$ cat src/rtl/apb_master_pkg.sv
// Shared types and constants for the APB3 master bridge.
// Holds the FSM state encoding, the default PREADY watchdog limit and the full-word strobe value.
package apb_master_pkg;

   typedef enum logic [1:0] {
      IDLE   = 2'd0,
      SETUP  = 2'd1,
      ACCESS = 2'd2,
      RESP   = 2'd3
   } apb_state_e;

   localparam int         TIMEOUT_CYCLES_DEF = 255;
   localparam logic [3:0] BE_FULL            = 4'hF;

endpackage

$ cat src/rtl/apb_master_bridge.sv
// Core req/gnt/rvalid data port to single APB3 master transfers.
// A PREADY watchdog turns a hung slave into an error response.
module apb_master_bridge
   import apb_master_pkg::*;
#(
   parameter int APB_ADDR_WIDTH = 12,
   parameter int TIMEOUT_CYCLES = TIMEOUT_CYCLES_DEF
) (
   input  logic                      HCLK,
   input  logic                      HRESETn,
   input  logic                      data_req_i,
   input  logic [31:0]               data_addr_i,
   input  logic                      data_we_i,
   input  logic [3:0]                data_be_i,
   input  logic [31:0]               data_wdata_i,
   output logic                      data_gnt_o,
   output logic                      data_rvalid_o,
   output logic [31:0]               data_rdata_o,
   output logic                      data_err_o,
   output logic [APB_ADDR_WIDTH-1:0] PADDR,
   output logic [31:0]               PWDATA,
   output logic                      PWRITE,
   output logic                      PSEL,
   output logic                      PENABLE,
   input  logic [31:0]               PRDATA,
   input  logic                      PREADY,
   input  logic                      PSLVERR
);

   localparam int CNT_W = (TIMEOUT_CYCLES > 0) ? $clog2(TIMEOUT_CYCLES + 1) : 1;
   localparam bit TO_EN = (TIMEOUT_CYCLES != 0);

   apb_state_e                r_state;
   apb_state_e                w_state_nxt;
   logic [CNT_W-1:0]          r_cnt;
   logic [CNT_W-1:0]          w_cnt_inc;
   logic                      w_timeout;
   logic                      w_bad_be;
   logic [APB_ADDR_WIDTH-1:0] r_paddr;
   logic [31:0]               r_pwdata;
   logic                      r_pwrite;
   logic [31:0]               r_rdata;
   logic                      r_err;
   logic                      w_addr_unused;

   // Upper address bits are decoded upstream; byte offset is dropped for word access.
   assign w_addr_unused = ^{data_addr_i[31:APB_ADDR_WIDTH], data_addr_i[1:0]};

   // APB3 has no write strobes, so partial writes are refused without a bus cycle.
   assign w_bad_be  = data_we_i && (data_be_i != BE_FULL);
   assign w_cnt_inc = r_cnt + 1'b1;

   always_comb begin
      w_state_nxt = r_state;
      w_timeout   = 1'b0;
      case (r_state)
         IDLE: begin
            if (data_req_i) w_state_nxt = w_bad_be ? RESP : SETUP;
         end
         SETUP:  w_state_nxt = ACCESS;
         ACCESS: begin
            if (PREADY) begin
               w_state_nxt = RESP;
            end else if (TO_EN && (w_cnt_inc == CNT_W'(TIMEOUT_CYCLES))) begin
               w_timeout   = 1'b1;
               w_state_nxt = RESP;
            end
         end
         RESP:    w_state_nxt = IDLE;
         default: w_state_nxt = IDLE;
      endcase
   end

   always_ff @(posedge HCLK or negedge HRESETn) begin
      if (!HRESETn) begin
         r_state  <= IDLE;
         r_cnt    <= '0;
         r_paddr  <= '0;
         r_pwdata <= '0;
         r_pwrite <= 1'b0;
         r_rdata  <= '0;
         r_err    <= 1'b0;
      end else begin
         r_state <= w_state_nxt;
         if ((r_state == ACCESS) && (w_state_nxt == ACCESS)) r_cnt <= w_cnt_inc;
         else                                               r_cnt <= '0;

         if ((r_state == IDLE) && data_req_i) begin
            r_paddr  <= {data_addr_i[APB_ADDR_WIDTH-1:2], 2'b00};
            r_pwdata <= data_wdata_i;
            r_pwrite <= data_we_i;
            if (w_bad_be) begin
               r_rdata <= '0;
               r_err   <= 1'b1;
            end
         end

         if ((r_state == ACCESS) && PREADY) begin
            r_rdata <= r_pwrite ? 32'h0 : PRDATA;
            r_err   <= PSLVERR;
         end else if (w_timeout) begin
            r_rdata <= '0;
            r_err   <= 1'b1;
         end
      end
   end

   // Reset gating keeps gnt low while HRESETn is asserted.
   assign data_gnt_o    = (r_state == IDLE) && data_req_i && HRESETn;
   assign data_rvalid_o = (r_state == RESP);
   assign data_rdata_o  = r_rdata;
   assign data_err_o    = r_err;
   assign PADDR         = r_paddr;
   assign PWDATA        = r_pwdata;
   assign PWRITE        = r_pwrite;
   assign PSEL          = (r_state == SETUP) || (r_state == ACCESS);
   assign PENABLE       = (r_state == ACCESS);

endmodule

$ cat config.mk
export PLATFORM = asap7
export DESIGN_NAME = apb_master_bridge
export DESIGN_NICKNAME = d
export VERILOG_FILES = /design/src/rtl/apb_master_pkg.sv /design/src/rtl/apb_master_bridge.sv
export SDC_FILE = /design/constraint.sdc
export NUM_CORES = 1
export LEC_CHECK = 0
export BUFFER_PORTS_ARGS = -buffer_cell BUFx2_ASAP7_75t_R
export CAP_MARGIN = 5
export CORE_UTILIZATION = 36
export CORNER = TC
export DETAILED_ROUTE_END_ITERATION = 16
export GPL_ROUTABILITY_DRIVEN = 0
export PLACE_DENSITY = 0.76
export SKIP_CTS_REPAIR_TIMING = 1
export SKIP_LAST_GASP = 1
export SYNTH_ARGS = -nofsm -noshare
export SYNTH_HDL_FRONTEND = slang
export SYNTH_SLANG_ARGS = --single-unit
$ cat constraint.sdc
# times in ps, capacitances in fF
create_clock -name HCLK -period 270 [get_ports HCLK]
set_clock_uncertainty 5 [all_clocks]
set_input_delay 27 -clock HCLK [delete_from_list [all_inputs] [get_ports HCLK]]
set_output_delay 27 -clock HCLK [all_outputs]
set_load 1 [all_outputs]
==> results of run 1 <==
[registers in the layout, indices dropped and copies added (netlist names)]
name,flops
PWDATA,32
data_rdata_o,32
PADDR,10
r_cnt,8
r_state,2
PWRITE,1
data_err_o,1
[final cells by class]
type	instances	area, um^2	share of cell area [%]
Multi-Input combinational cell	157	15.88	19.20
Tap cell	88	2.566	3.102
Clock inverter	4	0.3499	0.4231
Tie cell	88	3.849	4.654
Clock buffer	12	1.371	1.657
Inverter	82	3.601	4.354
Timing Repair Buffer	299	22.50	27.20
Sequential cell	86	32.60	39.41
[synth_stat cells]
cell type,instances
AOI22x1,1
OAI21x1,2
OA31x2,1
OR2x2,6
NAND3x1,1
OR5x1,2
NAND2x1,2
AO32x1,32
AND4x1,5
AND3x1,6
INVx1,82
BUFx2,19
BUFx6f,3
OA33x2,1
TIELOx1,1
DFFASRHQNx1,86
AO21x1,40
TIEHIx1,1
OR4x1,1
NOR2x1,1
XOR2x2,4
OR3x1,4
OA211x2,1
NOR3x1,2
OA21x2,3
AND2x2,42
[through the flow]
step | utilization [%] | total power [mW] | setup TNS [ps]
CTS | 50.99 | 1.518 | -46.93
floorplan | - | 1.050 | -17.74
global route | 57.30 | 1.643 | -58.88
global placement | 49.80 | 1.284 | 0
detailed placement | 49.80 | 1.294 | 0
finish | 57.30 | 1.580 | -4.849
[final timing paths]
| path | depth (start not counted) | slack, ps | startpoint | to |
|---|---|---|---|---|
| max in group asynchronous | 3 | 204 | HRESETn | PWDATA[2]$_DFFE_PN0P_ |
| worst max register to register | 5 | 4 | r_cnt[4]$_DFF_PN0_ | data_rdata_o[22]$_DFFE_PN0P_ |
| worst min-delay path | 3 | 6 | HRESETn | PWDATA[30]$_DFFE_PN0P_ |
| min in group HCLK | 4 | 7 | data_wdata_i[12] | PWDATA[12]$_DFFE_PN0P_ |
| worst min register to register | 1 | 56 | data_err_o$_DFFE_PN0P_ | data_err_o$_DFFE_PN0P_ |
| worst max-delay path | 5 | -5 | r_state[1]$_DFF_PN0_ | data_gnt_o |
[layer usage]
layer | global-route usage [%] | vias up | part of all wire, %
M6 | 0 | 0 | 0
M3 | 14.24 | 417 | 49
M4 | 3.328 | 101 | 13
M2 | 15.77 | 2514 | 32
M5 | 4.016 | 0 | 6.2
M1 | - | 1786 | -
M7 | 0 | - | 0
[logic make-up (layout without fill, tap and decap cells)]
group | after synthesis | after routing | share of synthesized area [%]
and+or+nand+nor | 72 | 72 | 12.38
AOI/OAI and AO/OA | 81 | 81 | 15.61
buffers and inverters | 104 | 397 | 10.05
other | 2 | 88 | 0.1626
xor gates and xnor gates | 4 | 4 | 1.192
DFF | 86 | 86 | 60.60
[tightest hold or removal path: stages]
cell,delay (ps)
BUFx2,13
BUFx2,21
BUFx3,52
[power by group through the flow]
stage | clock network, mW | logic [mW] | registers, mW
global route | 0.245 | 0.797 | 0.601
global placement | 0 | 0.677 | 0.606
detailed placement | 0 | 0.686 | 0.608
CTS | 0.232 | 0.690 | 0.597
floorplan | 0 | 0.448 | 0.602
finish | 0.228 | 0.758 | 0.594
==> results.cfg, run 1 <==
[run_status]
status = finished with violations
violations = negative setup slack

[pwr]
clkPwrFrac_pct = 14.4
switchingPower_mw = 0.5400
powerDensity_nw_per_um2 = 19110
power.leakage_nw = 58.09
switching_share_pct = 34.17
intPower_mw = 1.040
p_seq_share_pct = 37.6
p_comb_share_pct = 47.9
ir_drop_mv = 4.688

[grt]
grt_pass1_vias = 4088
grt_pass1_wl_mm = 1.917
grt-ovfl-total = 0
grt_use_total_pct = 7.546
grt_max_degree = 45

[logic_synthesis]
yosys.area.top_type = DFFASRHQNx1
synth_top_area_share_pct = 60.60
synth_seq_cells = 86
synth_area_leaders = DFFASRHQNx1, AO32x1, AND2x2
mappedNetlistArea_um2 = 53.80
postSynthAreaPerCell_um2 = 0.1542
ys_seq_area_share_pct = 60.60
yosysUniqueCellTypes = 26
postSynthCellCount = 349
ys_warn_count = 1

[clock_tree]
tritoncts = built
ctsHtreeMaxLevel = 3
cts-buffers-inserted = 9
cts_root_buffer = BUFx4
clkSinkCount = 86
cts.clk_slew.worst_paths_ps = 26
clockBufferDepth = 2
insertion_delay_ps = 64

[detailed_routing]
drt-wirelength-per-cell_um = 1.744
wl_m2_um = 449
drt_first_pass_iters = 4
routed_wl_mm = 1.423
route.detailed.drc = 0
m4_length_um = 191
first_iter_violations = 184
ant_nets = 0
dr_total_vias = 4818
wl_m3_um = 694
viasPerCell = 5.904

[finish]
layout_common_cells = BUFx2, DFFASRHQNx1, TIEHIx1
n_fill_cell = 665
finalNonFillerCells = 816
final_area_um2 = 82.71
layout.nets = 829
layout_commonest_cell = BUFx2
syn_to_final_growth_pct = 53.74
drive_above_1_share_pct = 51.51
n_antenna_cell = 0

[sta]
setup_viol = 1
rsz0062_at_grt = true
finalCritPeriodShare_pct = 101.8
hold_viol_final = 0
timing.hold.ws_ps = 6.374
relSlewSlack_pct = 54.17
maxSlewViolCount = 0
fmax_mhz = 3638
fin_ws_ps = -4.849
min_period_ps = 274.8
tightest_slew_ps = 146.7

[job]
maxCapViolations = 0

[worst_hold_path]
hp-class = input port to asynchronous set/reset pin

[place]
dpl.hpwl_um = 951.7
placed_cell_area_um2 = 71.88
dp_slack_ps = 10.78
place_inst = 682
io_buffer_count = 163

[worst_setup_path]
crit_arrival_ps = 243
crit_top_cell = BUFx6f
critPathMaxFanout = 5
path_buf_inv = 3
cp_cell_sequence = BUFx3 -> AND3x4 -> BUFx6f -> AND2x4 -> BUFx6f
slowest_stage = DFFASRHQNx1
path_class = flop to output pin
crit_required_ps = 238
start_kind = flop
critPathCaptureType = output pin
cpPeakStageDelay_ps = 70
cp_top_family = flip-flops

[floorplan]
die_x_um = 14.22
dieArea_um2 = 202.3
die_h_um = 14.22
rows = 44
io_pins = 188
initial_core_util_pct = 37.27
core_um2 = 144.3
Note: power is estimated with default switching activity, not from simulation.
==> run 2, diff against run 1 <==
==> constraint.sdc (replaced) <==
# times in ps, capacitances in fF
create_clock -name HCLK -period 270 [get_ports HCLK]
set_clock_uncertainty 5 [all_clocks]
set_input_delay 13.5 -clock HCLK [delete_from_list [all_inputs] [get_ports HCLK]]
set_output_delay 13.5 -clock HCLK [all_outputs]
set_load 1 [all_outputs]
==> results.cfg, run 2 (synthesis results as in run 1) <==
[sta]
maxSlewViolCount = 0
hold_viol_final = 76
timing.hold.ws_ps = -26.04
fmax_mhz = 3754
tightest_slew_ps = 173.4
finalCritPeriodShare_pct = 98.65
setup_viol = 0
relSlewSlack_pct = 45.80
finalSetupTns_ps = 0
min_period_ps = 266.4
rsz0062_at_grt = true
fin_ws_ps = 3.647

[clock_tree]
clkSinkCount = 86
cts.clk_slew.worst_paths_ps = 24
insertion_delay_ps = 63
cts-buffers-inserted = 9
clockBufferDepth = 2
cts_root_buffer = BUFx4
ctsHtreeMaxLevel = 3
tritoncts = built

[worst_setup_path]
critPathMaxFanout = 24
r2r_slack_ps = 4
critPathCaptureType = flop
path_class = flop to flop
start_kind = flop
crit_required_ps = 322
ff2ff_path_depth = 5
reg2reg_from = r_cnt[4]$_DFF_PN0_
crit_arrival_ps = 318
rr_endpoint = data_rdata_o[29]$_DFFE_PN0P_

[floorplan]
die_h_um = 14.22
io_pins = 188
rows = 44
dieArea_um2 = 202.3
die_x_um = 14.22
initial_core_util_pct = 37.27
core_um2 = 144.3

[finish]
regArea_um2 = 32.60
drive_above_1_share_pct = 52.93
layout_commonest_cell = BUFx2
finalNonFillerCells = 840
layout_common_cells = BUFx2, DFFASRHQNx1, TIEHIx1
layout.nets = 856
multi_input_area_um2 = 15.88
n_antenna_cell = 0
n_fill_cell = 672
syn_to_final_growth_pct = 56.72

[pwr]
ir_drop_mv = 4.452
powerDensity_nw_per_um2 = 18440
power.leakage_nw = 59.39
total_power_mw = 1.555

[detailed_routing]
viasPerCell = 5.881
dr_total_vias = 4940
drt_first_pass_iters = 4
routed_wl_mm = 1.441
drt-wirelength-per-cell_um = 1.715
route.detailed.drc = 0
first_iter_violations = 152
ant_nets = 0

[worst_hold_path]
hp-class = input port to asynchronous set/reset pin

[grt]
grt_use_total_pct = 7.602
grt_max_degree = 87
grt_pass1_wl_mm = 1.924
grt_pass1_vias = 4070
grt-ovfl-total = 0

[run_status]
status = finished with violations
violations = negative hold slack

[place]
dp_slack_ps = 10.06
dpl.hpwl_um = 947.4
io_buffer_count = 163
place_inst = 681

[job]
maxCapViolations = 0
==> run 2: power by group <==
group          internal [mW]  switching [mW]
clock network         0.0931           0.117
registers              0.549          0.0475
logic                  0.386           0.363
total                   1.03           0.527
==> run 2: per-stage QoR <==
step	utilization (%)	cell area [um^2]	hold slack, ps
after floorplan	-	57.56	-12.66
after global placement	49.82	71.91	31.50
after detailed placement	49.82	71.91	32.21
after CTS	50.82	73.35	-42.15
after global routing	58.41	84.32	-24.38
final	58.41	84.32	-26.04
==> run 2: cell type report <==
type                    instances  area share, %
tie cells                      88          4.565
inverters                      82          4.254
well taps                      88          3.043
repair buffers                326          28.93
clock inverters                 1        0.08646
clock buffers                  12          1.625
flip-flops and latches         86          38.67
multi-input cells             157          18.83
==> run 2: worst max-delay path by stage <==
| stage | cells after the start | slack (ps) | endpoint | start |
|---|---|---|---|---|
| floorplan | 5 | -2 | data_err_o$_DFFE_PN0P_ | r_cnt[1]$_DFF_PN0_ |
| global placement | 5 | 14 | data_err_o$_DFFE_PN0P_ | r_cnt[4]$_DFF_PN0_ |
| detailed placement | 5 | 10 | data_err_o$_DFFE_PN0P_ | r_cnt[4]$_DFF_PN0_ |
| CTS | 5 | -32 | data_gnt_o | r_state[0]$_DFF_PN0_ |
| global route | 5 | -2 | data_rdata_o[17]$_DFFE_PN0P_ | r_cnt[4]$_DFF_PN0_ |
| finish | 5 | 4 | data_rdata_o[29]$_DFFE_PN0P_ | r_cnt[4]$_DFF_PN0_ |
==> run 2: critical path: stages (launching register included) <==
cell,delay (ps)
DFFASRHQNx1,65
OR4x1,41
OR5x1,49
OA31x2,32
BUFx6f,26
AO32x1,36
==> run 2: layer usage <==
| metal | part of all wire (%) | routed length (um) | track usage, % | vias up |
|---|---|---|---|---|
| M1 | - | - | - | 1837 |
| M6 | 0 | 0 | 0 | 0 |
| M5 | 5.3 | 76 | 4.079 | 0 |
| M2 | 32 | 455 | 16.33 | 2586 |
| M3 | 50 | 714 | 13.95 | 421 |
| M4 | 14 | 195 | 3.368 | 96 |
| M7 | 0 | 0 | 0 | - |
==> run 3, diff against run 2 <==
Settings changed: PLACE_DENSITY 0.76 to unset, PLACE_DENSITY_LB_ADDON set to 0.2.
==> results.cfg, run 3 (synthesis results as in run 1) <==
[run_status]
status = finished with violations
violations = negative hold slack, negative setup slack

[worst_setup_path]
slowest_stage = DFFASRHQNx1
cpPeakStageDelay_ps = 74
cp_top_family = flip-flops
crit_arrival_ps = 255
cp_cell_sequence = BUFx3 -> AND3x4 -> BUFx6f -> AND2x2 -> BUFx2
startpoint = r_state[0]$_DFF_PN0_
critPathMaxFanout = 4
reg2reg_from = r_cnt[4]$_DFF_PN0_
critPathCaptureType = output pin
path_class = flop to output pin
start_kind = flop
path_buf_inv = 3
crit_required_ps = 252

[pwr]
switching_share_pct = 34.36
ir_drop_mv = 4.330
p_comb_share_pct = 48.1
switchingPower_mw = 0.5381
p_seq_share_pct = 38.0
power.leakage_nw = 59.73
clkPwrFrac_pct = 13.9
total_power_mw = 1.566
intPower_mw = 1.028
powerDensity_nw_per_um2 = 18480

[sta]
hold_viol_final = 63
finalCritPeriodShare_pct = 101.3
fmax_mhz = 3658
rsz0062_at_grt = true
setup_viol = 1
maxSlewViolCount = 0
min_period_ps = 273.4
relSlewSlack_pct = 38.00
fin_ws_ps = -3.380
timing.hold.ws_ps = -23.97
tightest_slew_ps = 198.4

[finish]
final_area_um2 = 84.74
drive_above_1_share_pct = 53.36
fin_util_pct = 58.71
layout_common_cells = BUFx2, DFFASRHQNx1, TIEHIx1
layout_commonest_cell = BUFx2
syn_to_final_growth_pct = 57.51
layout.nets = 860
n_antenna_cell = 0
finalNonFillerCells = 847

[detailed_routing]
wl_m2_um = 473
route.detailed.drc = 0
drt-wirelength-per-cell_um = 1.640
drt_first_pass_iters = 4
wl_m3_um = 665
m4_length_um = 143
dr_total_vias = 4859
first_iter_violations = 107
viasPerCell = 5.737
routed_wl_mm = 1.389
ant_nets = 0

[floorplan]
die_x_um = 14.22
dieArea_um2 = 202.3
rows = 44
core_um2 = 144.3
io_pins = 188
initial_core_util_pct = 37.27
die_h_um = 14.22

[grt]
grt-ovfl-total = 0
grt_max_degree = 87
grt_pass1_wl_mm = 1.911
grt_use_total_pct = 7.569
grt_pass1_vias = 4072

[clock_tree]
ctsHtreeMaxLevel = 3
cts-buffers-inserted = 9
tritoncts = built
cts_root_buffer = BUFx4
cts.clk_slew.worst_paths_ps = 26
clockBufferDepth = 2
insertion_delay_ps = 64
clkSinkCount = 86

[place]
place_inst = 682
io_buffer_count = 163
placed_cell_area_um2 = 72.00
dpl.hpwl_um = 926

[worst_hold_path]
hp-class = input port to asynchronous set/reset pin

[job]
maxCapViolations = 0
==> run 3: power groups by stage <==
stage	clock network (mW)	registers [mW]	logic [mW]
finish	0.218	0.595	0.753
global placement	0	0.606	0.687
CTS	0.225	0.596	0.695
floorplan	0	0.602	0.448
detailed placement	0	0.607	0.692
global route	0.235	0.602	0.793
==> run 3: cell type report <==
class                           count  area [um^2]
Tie cell                           88        3.849
Timing Repair Buffer              330        24.70
Fill cell                         778        59.60
Clock buffer                       12        1.239
Clock inverter                      4       0.3791
Sequential cell                    86        32.60
Inverter                           82        3.587
Multi-Input combinational cell    157        15.82
Tap cell                           88        2.566
==> run 3: metal layers <==
metal	track usage, %	share of wire [%]
M7	0	0
M5	5.104	7.6
M3	14.13	48
M4	2.827	10
M2	15.51	34
M6	0	0
==> run 3: worst paths after layout <==
path	end	slack (ps)	depth (start not counted)
min	r_cnt[3]$_DFF_PN0_	-24	3
min reg2reg	data_err_o$_DFFE_PN0P_	54	1
max	data_gnt_o	-3	5
min in group HCLK	PWDATA[18]$_DFFE_PN0P_	-22	3
max in group asynchronous	data_rdata_o[26]$_DFFE_PN0P_	152	4
max reg2reg	data_rdata_o[8]$_DFFE_PN0P_	6	5
==> run 3: stage by stage <==
step	setup slack, ps	setup TNS (ps)
final	-3.380	-3.380
after global routing	-12.22	-12.84
after CTS	-37.07	-37.07
after detailed placement	11.78	0
after global placement	13.35	0
after floorplan	-2.398	-17.74
==> run 3: worst reg2reg max path, delay by kind of cell, from the launching register on <==
family                 cells  stage delay (ps)
DFF                        1               65
buffers and inverters      1               27
and+or+nand+nor            2               92
AOI/OAI and AO/OA          2               70
